<file path="config.mk">
export PLATFORM = ihp-sg13g2
export DESIGN_NAME = wallace_final_adder
export DESIGN_NICKNAME = d
export VERILOG_FILES = /design/src/rtl/wallace_final_adder.sv
export SDC_FILE = /design/constraint.sdc
export NUM_CORES = 1
export LEC_CHECK = 0
export BUFFER_PORTS_ARGS = -buffer_cell sg13g2_buf_4
export CAP_MARGIN = 20
export CORE_MARGIN = 20
export CORE_UTILIZATION = 61
export CTS_CLUSTER_SIZE = 8
export DETAILED_ROUTE_END_ITERATION = 8
export GPL_ROUTABILITY_DRIVEN = 0
export PLACE_DENSITY = 0.92
export SLEW_MARGIN = 10
export SYNTH_ARGS = -nofsm -noshare
export SYNTH_HDL_FRONTEND = slang
export SYNTH_SLANG_ARGS = --single-unit
</file>
<file path="constraint.sdc">
create_clock -name clk -period 3.4 [get_ports clk]
set_input_delay 0.34 -clock clk [delete_from_list [all_inputs] [get_ports clk]]
set_output_delay 0.34 -clock clk [all_outputs]
set_load 0.03 [all_outputs]
</file>
<file path="src/rtl/wallace_final_adder.sv">
// wallace_final_adder: two-stage pipelined carry-propagate add of Wallace sum/carry vectors
module wallace_final_adder #(
  parameter int WIDTH = 32,
  parameter int SPLIT = 16
) (
  input  logic             clk,
  input  logic             rst,
  input  logic             in_valid,
  output logic             in_ready,
  input  logic [WIDTH-1:0] add_out1,
  input  logic [WIDTH-1:0] add_out0,
  output logic             out_valid,
  input  logic             out_ready,
  output logic [WIDTH-1:0] product
);
  logic                   r_s1_valid;
  logic                   r_s2_valid;
  logic [SPLIT:0]         r_s1_lo;
  logic [WIDTH-SPLIT-1:0] r_s1_hi1;
  logic [WIDTH-SPLIT-1:0] r_s1_hi0;
  logic [WIDTH-1:0]       r_product;
  logic                   w_s2_adv;
  logic                   w_accept;
  assign w_s2_adv  = !r_s2_valid || out_ready;
  assign in_ready  = !r_s1_valid || w_s2_adv;
  assign w_accept  = in_valid && in_ready;
  assign out_valid = r_s2_valid;
  assign product   = r_product;
  always_ff @(posedge clk)
    if (rst) begin
      r_s1_valid <= 1'b0;
      r_s2_valid <= 1'b0;
      r_s1_lo    <= '0;
      r_s1_hi1   <= '0;
      r_s1_hi0   <= '0;
      r_product  <= '0;
    end else begin
      r_s1_valid <= w_accept || (r_s1_valid && !w_s2_adv);
      if (w_accept) begin
        r_s1_lo  <= {1'b0, add_out1[SPLIT-1:0]} + {1'b0, add_out0[SPLIT-1:0]};
        r_s1_hi1 <= add_out1[WIDTH-1:SPLIT];
        r_s1_hi0 <= add_out0[WIDTH-1:SPLIT];
      end
      if (w_s2_adv) r_s2_valid <= r_s1_valid;
      // product only updates with real data, so idle cycles never disturb it
      if (w_s2_adv && r_s1_valid)
        r_product <= {r_s1_hi1 + r_s1_hi0 + {{(WIDTH-SPLIT-1){1'b0}}, r_s1_lo[SPLIT]}, r_s1_lo[SPLIT-1:0]};
    end
endmodule

</file>
==> results of run 1 <==
-- how the worst min path moves through the flow --
stage,from,to,slack [ns],depth (start not counted)
floorplan,r_s1_lo[14]$_SDFFE_PP0P_,r_s1_lo[14]$_SDFFE_PP0P_,0.27,2
detailed placement,product[17]$_SDFFE_PP0P_,product[17]$_SDFFE_PP0P_,0.29,2
CTS,rst,r_s1_lo[13]$_SDFFE_PP0P_,0.15,2
finish,add_out1[28],r_s1_hi1[12]$_SDFFE_PP0P_,0.17,3
global placement,product[17]$_SDFFE_PP0P_,product[17]$_SDFFE_PP0P_,0.28,2
global route,add_out1[28],r_s1_hi1[12]$_SDFFE_PP0P_,0.12,3
-- registers in the layout (all words and copies together) (netlist names) --
| name | cells |
|---|---|
| out_valid | 1 |
| product | 32 |
| r_s1_hi0 | 16 |
| r_s1_hi1 | 16 |
| r_s1_lo | 17 |
| r_s1_valid | 1 |
-- Yosys cell counts --
cell	instances
or2_1	10
nor2_1	35
nand2_1	170
xor2_1	15
a21o_1	7
buf_4	6
xnor2_1	39
nand2b_1	5
a21oi_2	3
buf_1	35
nor2b_1	2
a21oi_1	86
nor3_1	18
mux2_1	3
nand3b_1	4
inv_1	9
and2_1	16
and3_1	2
buf_2	5
dfrbpq_1	83
nor4_2	1
o21ai_1	30
nand3_1	16
or3_1	3
a22oi_1	7
nor4_1	3
nand4_1	2
a221oi_1	12
tiehi	1
and4_1	1
buf_8	2
or4_1	1
nor3_2	2
-- routing by layer --
layer	track usage, %	vias to the layer above	routed length [µm]
Metal1	-	2501	-
Metal2	26.4	2137	9880
Metal3	14.9	113	8130
Metal4	0.0520	2	610
Metal5	0	-	26
-- through the flow --
stage	util (%)	cell area, µm²	cells	hold slack, ns
floorplan	-	9770	716	0.272
global placement	77.2	11100	805	0.285
detailed placement	77.2	11100	805	0.290
CTS	80.4	11500	835	0.154
global route	80.4	11500	835	0.121
finish	80.4	11500	835	0.174
-- logic make-up (layout without fill, tap and decap cells) --
kind of cell | Yosys count | in the layout | share of synthesized area (%)
compound gates | 145 | 145 | 15.6
xor+xnor | 54 | 54 | 8.54
buf+inv | 57 | 176 | 5.26
flops | 83 | 83 | 44.3
mux | 3 | 3 | 0.593
other cells | 1 | 83 | 0.0791
simple gates | 291 | 291 | 25.6
-- layout make-up --
type                       instances  area [µm²]  area share, %
tie                               83         602           5.23
inverter                           9        49.0          0.425
sequential                        83        4070           35.3
clock inverter                    13        70.8          0.614
multi-input combinational        493        4620           40.1
timing repair buffer             137        1730           15.0
clock buffer                      17         392           3.40
-- worst min-delay path, stage by stage --
cell and delay [ns]:
buf_4 0.06, nand2_1 0.03, a21oi_1 0.05
-- power by group --
part	switching, W	internal (W)
sequential	0.0000325	0.00139
clock	0.000263	0.000366
combinational	0.000167	0.000135
==> results_dict.tcl, run 1 <==
set metrics [dict create \
    clkLatencyLatePin_ns 0.33 \
    critPathBufInv 1 \
    cpMostUsedCell "o21ai_1" \
    most-common-layout-cells "nand2_1, buf_4, a21oi_1, dfrbpq_1, tiehi" \
    drtAntennaViolNets 0 \
    cts_resized 0 \
    port-buffer-count 101 \
    crit_arrival_ns 1.95 \
    grt_max_degree 17 \
    cts_made_buffers 17 \
    worstHoldPathType "input pin to flop" \
    nFillCells 578 \
    drv_cap 0 \
    rr_startpoint "r_s1_lo[16]$_SDFFE_PP0P_" \
    final_common_cell "nand2_1" \
    synthToLayoutAreaGrowth_pct 25.6 \
    drt_iter0_markers 298 \
    diodes 0 \
    netlist_area_um2 9180 \
    synth_seq_area_share_pct 44.3 \
    endpoint_kind "flop" \
    fin_ws_ns 1.66 \
    drc 0 \
    postSynthAreaPerCell_um2 14.5 \
    cts.sinks 83 \
    yosys.area.top_type "dfrbpq_1" \
    tns_ns 0 \
    path_cells "buf_4 > a22oi_1 > o21ai_1 > a21oi_1 > a221oi_1 > o21ai_1 > nor3_1 > nor3_2 > o21ai_1 > nor2b_1" \
    power_w 0.00235 \
    tightest_slew_ns 0.372 \
    initial_core_util_pct 64.0 \
    root_buffer "buf_4" \
    reg2reg_to "product[23]$_SDFFE_PP0P_" \
    yosys.cell_types.count 33 \
    rsz0062_at_grt "no" \
    cp-start-kind "input pin" \
    drv_fanout 1 \
    post-dp-hpwl_mm 15.1 \
    dieArea_um2 26500 \
    drt-wirelength-per-cell_um 22.3 \
    finalMaxSlewViolations 0 \
    synth-warning-count 1 \
    skew_ns 0.00672 \
    timing.final.crit_share_pct 51.2 \
    cts_setup_buffers 0 \
    rows 31 \
    path_delay_family "compound AO/OA/AOI/OAI gates" \
    synthTopCellsByArea "dfrbpq_1, nand2_1, a21oi_1" \
    postSynthCellCount 634 \
    htree_levels 4 \
    path_clk_slew_ns 0.03 \
    power_leakage_nw 257 \
    critPathLaunch "add_out0[0]" \
    viasPerCell 5.69 \
    final_hold_viol_count 0 \
    post-place-ws_ns 1.36 \
    cp_max_fo 5 \
    status "finished with violations" \
    grt_usage_pct 10.0 \
    cts_tree "built" \
    critPathMaxStageDelay_ns 0.36 \
    drive_above_1_share_pct 14.9 \
    period_needed_ns 1.74 \
    drt_wl_total_mm 18.6 \
    dieHeight_um 163 \
    cp_slowest_cell "a221oi_1" \
    grt_overflow 0 \
    cp-endpoint "r_s1_lo[16]$_SDFFE_PP0P_" \
    fin_nets 892 \
    coreArea_um2 14300 \
    clock.fmax_ghz 0.574 \
    ys_seq_elements 83 \
    n_tap_cell 0 \
    die_x_um 163 \
    powerDensity_nw_per_um2 204 \
    ir_worst_vdd_mv 2.89 \
    crit_type "input pin to flop" \
    cts_max_path_buffers 2 \
    slew_headroom_pct 85.2 \
    r2r_cells 8 \
    grt_pass1_vias 4896 \
    critical_path_required_ns 3.61 \
    vias 4753 \
    setup_viol 0 \
    grt_antenna_before_repair 0 \
    reg2reg_slack_ns 1.71 \
    yosysTopAreaCellShare_pct 44.3 \
    ioPinCount 102 \
    grt_pass1_wl_mm 30.7 \
    firstDrtPassIters 4 \
    hold_buffers 0 \
    cp_num_cells 10 \
    violations "fanout limit" \
]
Note: power is estimated with default switching activity, not from simulation.
==> inputs of run 2 (changes only) <==
ABC_AREA = 1   (was not set)
CORE_UTILIZATION = 50   (was 61)
PLACE_DENSITY = 0.82   (was 0.92)
clock period = 1.55 ns   (was 3.4 ns; I/O delays follow)
==> run 2 against run 1 <==
The flow finishes with violations (fanout limit, setup timing). Critical path depth grew 9. Setup slack lost 1.8 ns. Total power grew 130%. Via count shrank 3.8%. Die area grew 8.5%. First-iteration DRC count shrank 11%. Utilization shrank 8.2 points. Combinational power grew to 2.7 times the previous value. Clock skew is essentially flat. Clock-buffer cell count is the same. Routed wire length shrank 1.7%. Critical endpoint is now product[27]$_SDFFE_PP0P_. Largest power group unchanged.
==> results_dict.tcl, run 2 <==
set metrics [dict create \
    synthTopCellsByArea "dfrbpq_1, a21oi_1, o21ai_1" \
    drt_wl_total_mm 18.3 \
    power_w 0.00535 \
    yosys.area.top_type "dfrbpq_1" \
    drc 0 \
    netlist_area_um2 8380 \
    period_needed_ns 1.74 \
    critPathMaxStageDelay_ns 0.20 \
    cts_tree "built" \
    clock.fmax_ghz 0.575 \
    htree_levels 4 \
    cts_made_buffers 17 \
    endpoint_kind "flop" \
    ys.flop_type "dfrbpq_1" \
    root_buffer "buf_4" \
    synth-simple-area-share_pct 17.9 \
    coreArea_um2 16100 \
    critPathLaunch "r_s1_hi1[0]$_SDFFE_PP0P_" \
    synth-warning-count 1 \
    synth_comb_area_leader "compound AO/OA/AOI/OAI gates" \
    dieHeight_um 169 \
    synth_seq_area_share_pct 48.5 \
    synthToLayoutAreaGrowth_pct 38.7 \
    final_common_cell "buf_4" \
    cts.sinks 83 \
    grt_pass1_wl_mm 28.5 \
    crit_type "flop to flop" \
    cp-endpoint "product[27]$_SDFFE_PP0P_" \
    yosysMostFrequentCell "a21oi_1" \
    n_tap_cell 0 \
    cp_max_fo 3 \
    grt_antenna_before_repair 0 \
    diodes 0 \
    worstHoldPathType "input pin to flop" \
    rsz0062_at_grt "yes" \
    ioPinCount 102 \
    drive_above_1_share_pct 21.7 \
    die_x_um 169 \
    netSwitchingFraction_pct 20.4 \
    status "finished with violations" \
    fin_nets 931 \
    rr_startpoint "r_s1_hi1[0]$_SDFFE_PP0P_" \
    cts_max_path_buffers 2 \
    vias 4572 \
    final_hold_viol_count 0 \
    violations "fanout limit, setup timing" \
    ir_worst_vdd_mv 9.20 \
    path_clk_slew_ns 0.04 \
    ys_seq_elements 83 \
    timing.final.crit_share_pct 112 \
    power.internal_w 0.00425 \
    post-dp-hpwl_mm 14.0 \
    grt_pass1_vias 4599 \
    viasPerCell 5.23 \
    skew_ns 0.00658 \
    cp_slowest_cell "dfrbpq_2" \
    finalMaxSlewViolations 0 \
    r2r_cells 19 \
    clkLatencyLatePin_ns 0.33 \
    path_cells "nor2_2 > o21ai_1 > nand2_1 > nand2_2 > nand2_2 > nand2_2 > nand2_2 > nand3_1 > nand3_1 > nand2_2 > a21oi_2 > nand2b_1 > nand3_1 > nand3_1 > nand2b_1 > nand3_1 > nand2_1 > nor2_1 > nor2_1" \
    fin_ws_ns -0.188 \
    power_leakage_nw 370 \
    grt_max_degree 17 \
    synthTopCellsByCount "a21oi_1, nand2_1, o21ai_1" \
    synthXorXnorAreaFrac_pct 5.20 \
    grt_overflow 0 \
    most-common-layout-cells "buf_4, buf_1, a21oi_1, inv_1, o21ai_1" \
    critical_path_required_ns 1.76 \
    initial_core_util_pct 52.0 \
    design_area_um2 11600 \
    tightest_slew_ns 0.412 \
    drt-wirelength-per-cell_um 21.0 \
    dieArea_um2 28700 \
    drv_fanout 1 \
    grt_usage_pct 8.83 \
    yosysTopAreaCellShare_pct 48.5 \
    synth_compound_area_share_pct 19.4 \
    yosys.cell_types.count 25 \
    rows 33 \
    port-buffer-count 101 \
    p_sw_w 0.00109 \
    drv_cap 0 \
    synth.mux.area_fraction_pct 0 \
    reg2reg_to "product[27]$_SDFFE_PP0P_" \
    reg2reg_slack_ns -0.19 \
    combPwrFrac_pct 15.1 \
    clockPowerShare_pct 26.1 \
    crit_arrival_ns 1.94 \
    largest_reg_flops 32 \
    postSynthCellCount 573 \
    min_path_cells 3 \
    postSynthAreaPerCell_um2 14.6 \
    slew_headroom_pct 83.6 \
    powerDensity_nw_per_um2 460 \
    sequentialPowerShare_pct 58.9 \
    setup_viol 7 \
    drtAntennaViolNets 0 \
    drt_iter0_markers 265 \
    cp-start-kind "flop" \
    placed_cell_area_um2 10800 \
    firstDrtPassIters 5 \
]
## run 2: changes by cell type in the layout (fill, tap and decap cells not counted), sizes merged, moves of 11 or more
cell,delta
nor2,-14
nor3,-20
inv,+70
buf,+75
and2,-16
nand2b,+11
o21ai,+54
xnor2,-23
nand2,-63
a221oi,-12
## run 2: worst min-delay path by stage
| stage | startpoint | endpoint | slack (ns) |
|---|---|---|---|
| finish | add_out0[26] | r_s1_hi0[10]$_SDFFE_PP0P_ | 0.03 |
| global route | add_out0[22] | r_s1_hi0[6]$_SDFFE_PP0P_ | 0.006 |
| CTS | add_out1[20] | r_s1_hi1[4]$_SDFFE_PP0P_ | 0.01 |
| detailed placement | product[14]$_SDFFE_PP0P_ | product[14]$_SDFFE_PP0P_ | 0.28 |
| global placement | product[15]$_SDFFE_PP0P_ | product[15]$_SDFFE_PP0P_ | 0.28 |
| floorplan | in_valid | r_s1_valid$_SDFF_PP0_ | 0.26 |
## run 2: power groups by stage
stage	Sequential [W]	Combinational (W)	Clock [W]
5_1_grt	0.00316	0.000889	0.00149
6_report	0.00315	0.000805	0.00139
3_5_place_dp	0.00317	0.000753	0
2_1_floorplan	0.00321	0.000397	0
3_3_place_gp	0.00316	0.000726	0
4_1_cts	0.00314	0.000788	0.00140
## run 2: metal layers
layer	vias up	wire, µm	part of all wire (%)	global-route usage (%)
Metal1	2423	-	-	-
Metal2	1979	10100	55	24.2
Metal3	168	7000	38	11.7
Metal4	2	1230	6.7	1.04
Metal5	-	1	0.0055	0
## run 2: area by class of cell
class / count / area, µm²
Fill cell: 742 / 4490
Sequential cell: 83 / 4070
Multi-Input combinational cell: 384 / 3600
Timing Repair Buffer: 215 / 2410
Tie cell: 83 / 602
Inverter: 79 / 463
Clock buffer: 17 / 392
Clock inverter: 13 / 70.8
## run 2: repair_timing
| action | in CTS | in global routing |
|---|---|---|
| pin swaps | 4 | 5 |
| setup buffers | 41 | 5 |
| resized for setup | 9 | 13 |
| hold buffers | 2 | 1 |
| endpoints found under the hold margin | 3 | 1 |
| setup endpoints to repair | 4 | 10 |
## run 2: stage by stage
stage / util, % / std cells / hold WS [ns] / TNS (ns) / worst slack, ns
3_3_place_gp: 67.3 / 812 / 0.279 / -0.238 / -0.0602
3_5_place_dp: 67.3 / 812 / 0.284 / -0.840 / -0.151
5_1_grt: 72.1 / 874 / 0.00562 / -1.71 / -0.336
6_report: 72.1 / 874 / 0.0280 / -0.631 / -0.188
4_1_cts: 72.4 / 885 / 0.0139 / -0.271 / -0.0739
2_1_floorplan: - / 655 / 0.259 / 0 / 0.0134
## run 2: worst max-delay path, delay by kind of cell, from the launching register on
kind | cells | cell delay [ns]
AO/OA/AOI/OAI | 2 | 0.18
AND/OR/NAND/NOR | 17 | 1.21
flip-flops | 1 | 0.20
## run 2: logic make-up after synthesis
family / count (synthesis)
AO/OA/AOI/OAI: 178
XOR/XNOR: 30
buffers and inverters: 105
flip-flops: 83
other: 1
AND/OR/NAND/NOR: 176
==> inputs of run 3 (changes only) <==
REMOVE_ABC_BUFFERS = 1   (was not set)
==> run 3 against run 2 <==
The flow still finishes with violations (fanout limit, setup timing). First-iteration DRC count shrank 25%. Clock skew fell by 0.0033 ns. Sequential cell count unchanged. Cell count decreased by 2.4%. Hold slack got worse by 0.0014 ns. Total power shrank 1.2%. Cell area fell by 1.7%. Routed wire length is 12% lower. Critical path depth is 1 higher. Setup slack gained 0.075 ns. Utilization shrank 1.2 points. Die area did not move. Largest cell class unchanged.
==> results_dict.tcl, run 3 (synthesis results as in run 2) <==
set metrics [dict create \
    cts_made_buffers 17 \
    setup_viol 5 \
    root_buffer "buf_4" \
    timing.final.crit_share_pct 107 \
    htree_levels 4 \
    drt_iter0_markers 198 \
    crit_arrival_ns 1.87 \
    critPathMaxStageDelay_ns 0.19 \
    clkLatencyLatePin_ns 0.33 \
    grt_pass1_wl_mm 25.8 \
    path_delay_family "simple AND/OR/NAND/NOR gates" \
    coreArea_um2 16100 \
    cp-start-kind "flop" \
    grt_pass1_vias 4360 \
    worstHoldPathType "input pin to flop" \
    endpoint_kind "flop" \
    slew_headroom_pct 87.0 \
    cpMostUsedCell "nand2_2" \
    drv_cap 0 \
    cts_max_path_buffers 2 \
    violations "fanout limit, setup timing" \
    rsz0062_at_grt "yes" \
    powerDensity_nw_per_um2 462 \
    drtAntennaViolNets 0 \
    cp_max_fo 3 \
    grt_overflow 0 \
    drt_wl_total_mm 16.2 \
    route.metal4.wl_um 397 \
    viasPerCell 5.06 \
    critical_path_required_ns 1.76 \
    firstDrtPassIters 4 \
    drv_fanout 1 \
    n_tap_cell 0 \
    status "finished with violations" \
    drc 0 \
    finalMaxSlewViolations 0 \
    clock.fmax_ghz 0.602 \
    vias 4316 \
    nFillCells 775 \
    port-buffer-count 101 \
    holdWs_ns 0.0265 \
    die_x_um 169 \
    final_common_cell "buf_4" \
    critPathBufInv 2 \
    synthToLayoutAreaGrowth_pct 36.3 \
    diodes 0 \
    fin_ws_ns -0.112 \
    instances_no_fill 853 \
    dr_wl_metal3_mm 6.57 \
    period_needed_ns 1.66 \
    post-dp-hpwl_mm 12.7 \
    grt_usage_pct 7.77 \
    fin_nets 910 \
    path_clk_slew_ns 0.03 \
    skew_ns 0.00327 \
    dieArea_um2 28700 \
    largest_reg_flops 32 \
    wl_metal2_mm 9.19 \
    crit_type "flop to flop" \
    cts_tree "built" \
    power_w 0.00528 \
    path_cells "nor2_2 > o21ai_1 > nand2_1 > nand2_2 > nand2_2 > nand2_2 > nand2_2 > nand3_1 > nand3_1 > nand2_2 > buf_8 > a21oi_2 > nand2b_1 > nand3_1 > nand3_1 > nand2b_1 > buf_1 > a21oi_2 > nor2_2 > nor2_1" \
    cts.sinks 83 \
    cp_slowest_cell "dfrbpq_2" \
    rows 33 \
    dp_cells 802 \
    finish.utilization_pct 70.9 \
    ir_worst_vdd_mv 8.11 \
    grt_antenna_before_repair 0 \
    dieHeight_um 169 \
    ioPinCount 102 \
    most-common-layout-cells "buf_4, a21oi_1, buf_1, inv_1, o21ai_1" \
    power_leakage_nw 373 \
    grt_max_degree 17 \
    final_hold_viol_count 0 \
    drive_above_1_share_pct 20.5 \
    initial_core_util_pct 52.0 \
    drt-wirelength-per-cell_um 18.9 \
    tightest_slew_ns 0.325 \
]
run 3: what timing repair did:
item                                   in CTS  in global routing
endpoints found under the hold margin       3                  0
gates resized for setup                    11                  7
setup endpoints to repair                   5                  7
setup buffers                               6                 15
pin swaps                                   3                 12
hold buffers                                2                  0
run 3: per-layer routing:
| layer | global-route usage, % | part of all wire (%) |
|---|---|---|
| Metal2 | 21.1 | 57 |
| Metal3 | 11.2 | 41 |
| Metal4 | 0 | 2.5 |
| Metal5 | 0 | 0.0062 |
run 3: final cells by class:
class | instances | area (µm²) | area share (%)
tie | 83 | 602 | 5.28
inverter | 79 | 463 | 4.05
clock buffer | 17 | 392 | 3.43
clock inverter | 13 | 70.8 | 0.620
sequential | 83 | 4070 | 35.6
multi-input combinational | 384 | 3600 | 31.5
timing repair buffer | 194 | 2220 | 19.5
run 3: power by group:
part	internal, W	switching [W]
Clock	0.000803	0.000567
Combinational	0.000356	0.000413
Sequential	0.00308	0.0000593
Total	0.00424	0.00104
run 3: through the flow:
| step | instance area (µm²) | setup TNS (ns) | setup WS [ns] |
|---|---|---|---|
| floorplan | 8690 | -19.58 | -0.450 |
| global placement | 10700 | -0.503 | -0.136 |
| detailed placement | 10700 | -1.01 | -0.189 |
| CTS | 11300 | -0.141 | -0.0621 |
| global route | 11400 | -1.00 | -0.246 |
| finish | 11400 | -0.248 | -0.112 |
run 3: final timing paths:
| check | from | end | slack [ns] | cells past startpoint |
|---|---|---|---|---|
| worst max register to register | r_s1_hi0[0]$_SDFFE_PP0P_ | product[27]$_SDFFE_PP0P_ | -0.11 | 20 |
| worst min register to register | product[11]$_SDFFE_PP0P_ | product[11]$_SDFFE_PP0P_ | 0.29 | 2 |
| worst min-delay path | add_out0[19] | r_s1_hi0[3]$_SDFFE_PP0P_ | 0.03 | 3 |
| worst max-delay path | r_s1_hi0[0]$_SDFFE_PP0P_ | product[27]$_SDFFE_PP0P_ | -0.11 | 20 |
run 3: worst register-to-register path: cells and delay by family (launching register included):
family	cells	stage delay [ns]
AO/OA/AOI/OAI	3	0.21
buffers and inverters	2	0.17
flip-flops	1	0.19
AND/OR/NAND/NOR	15	0.97
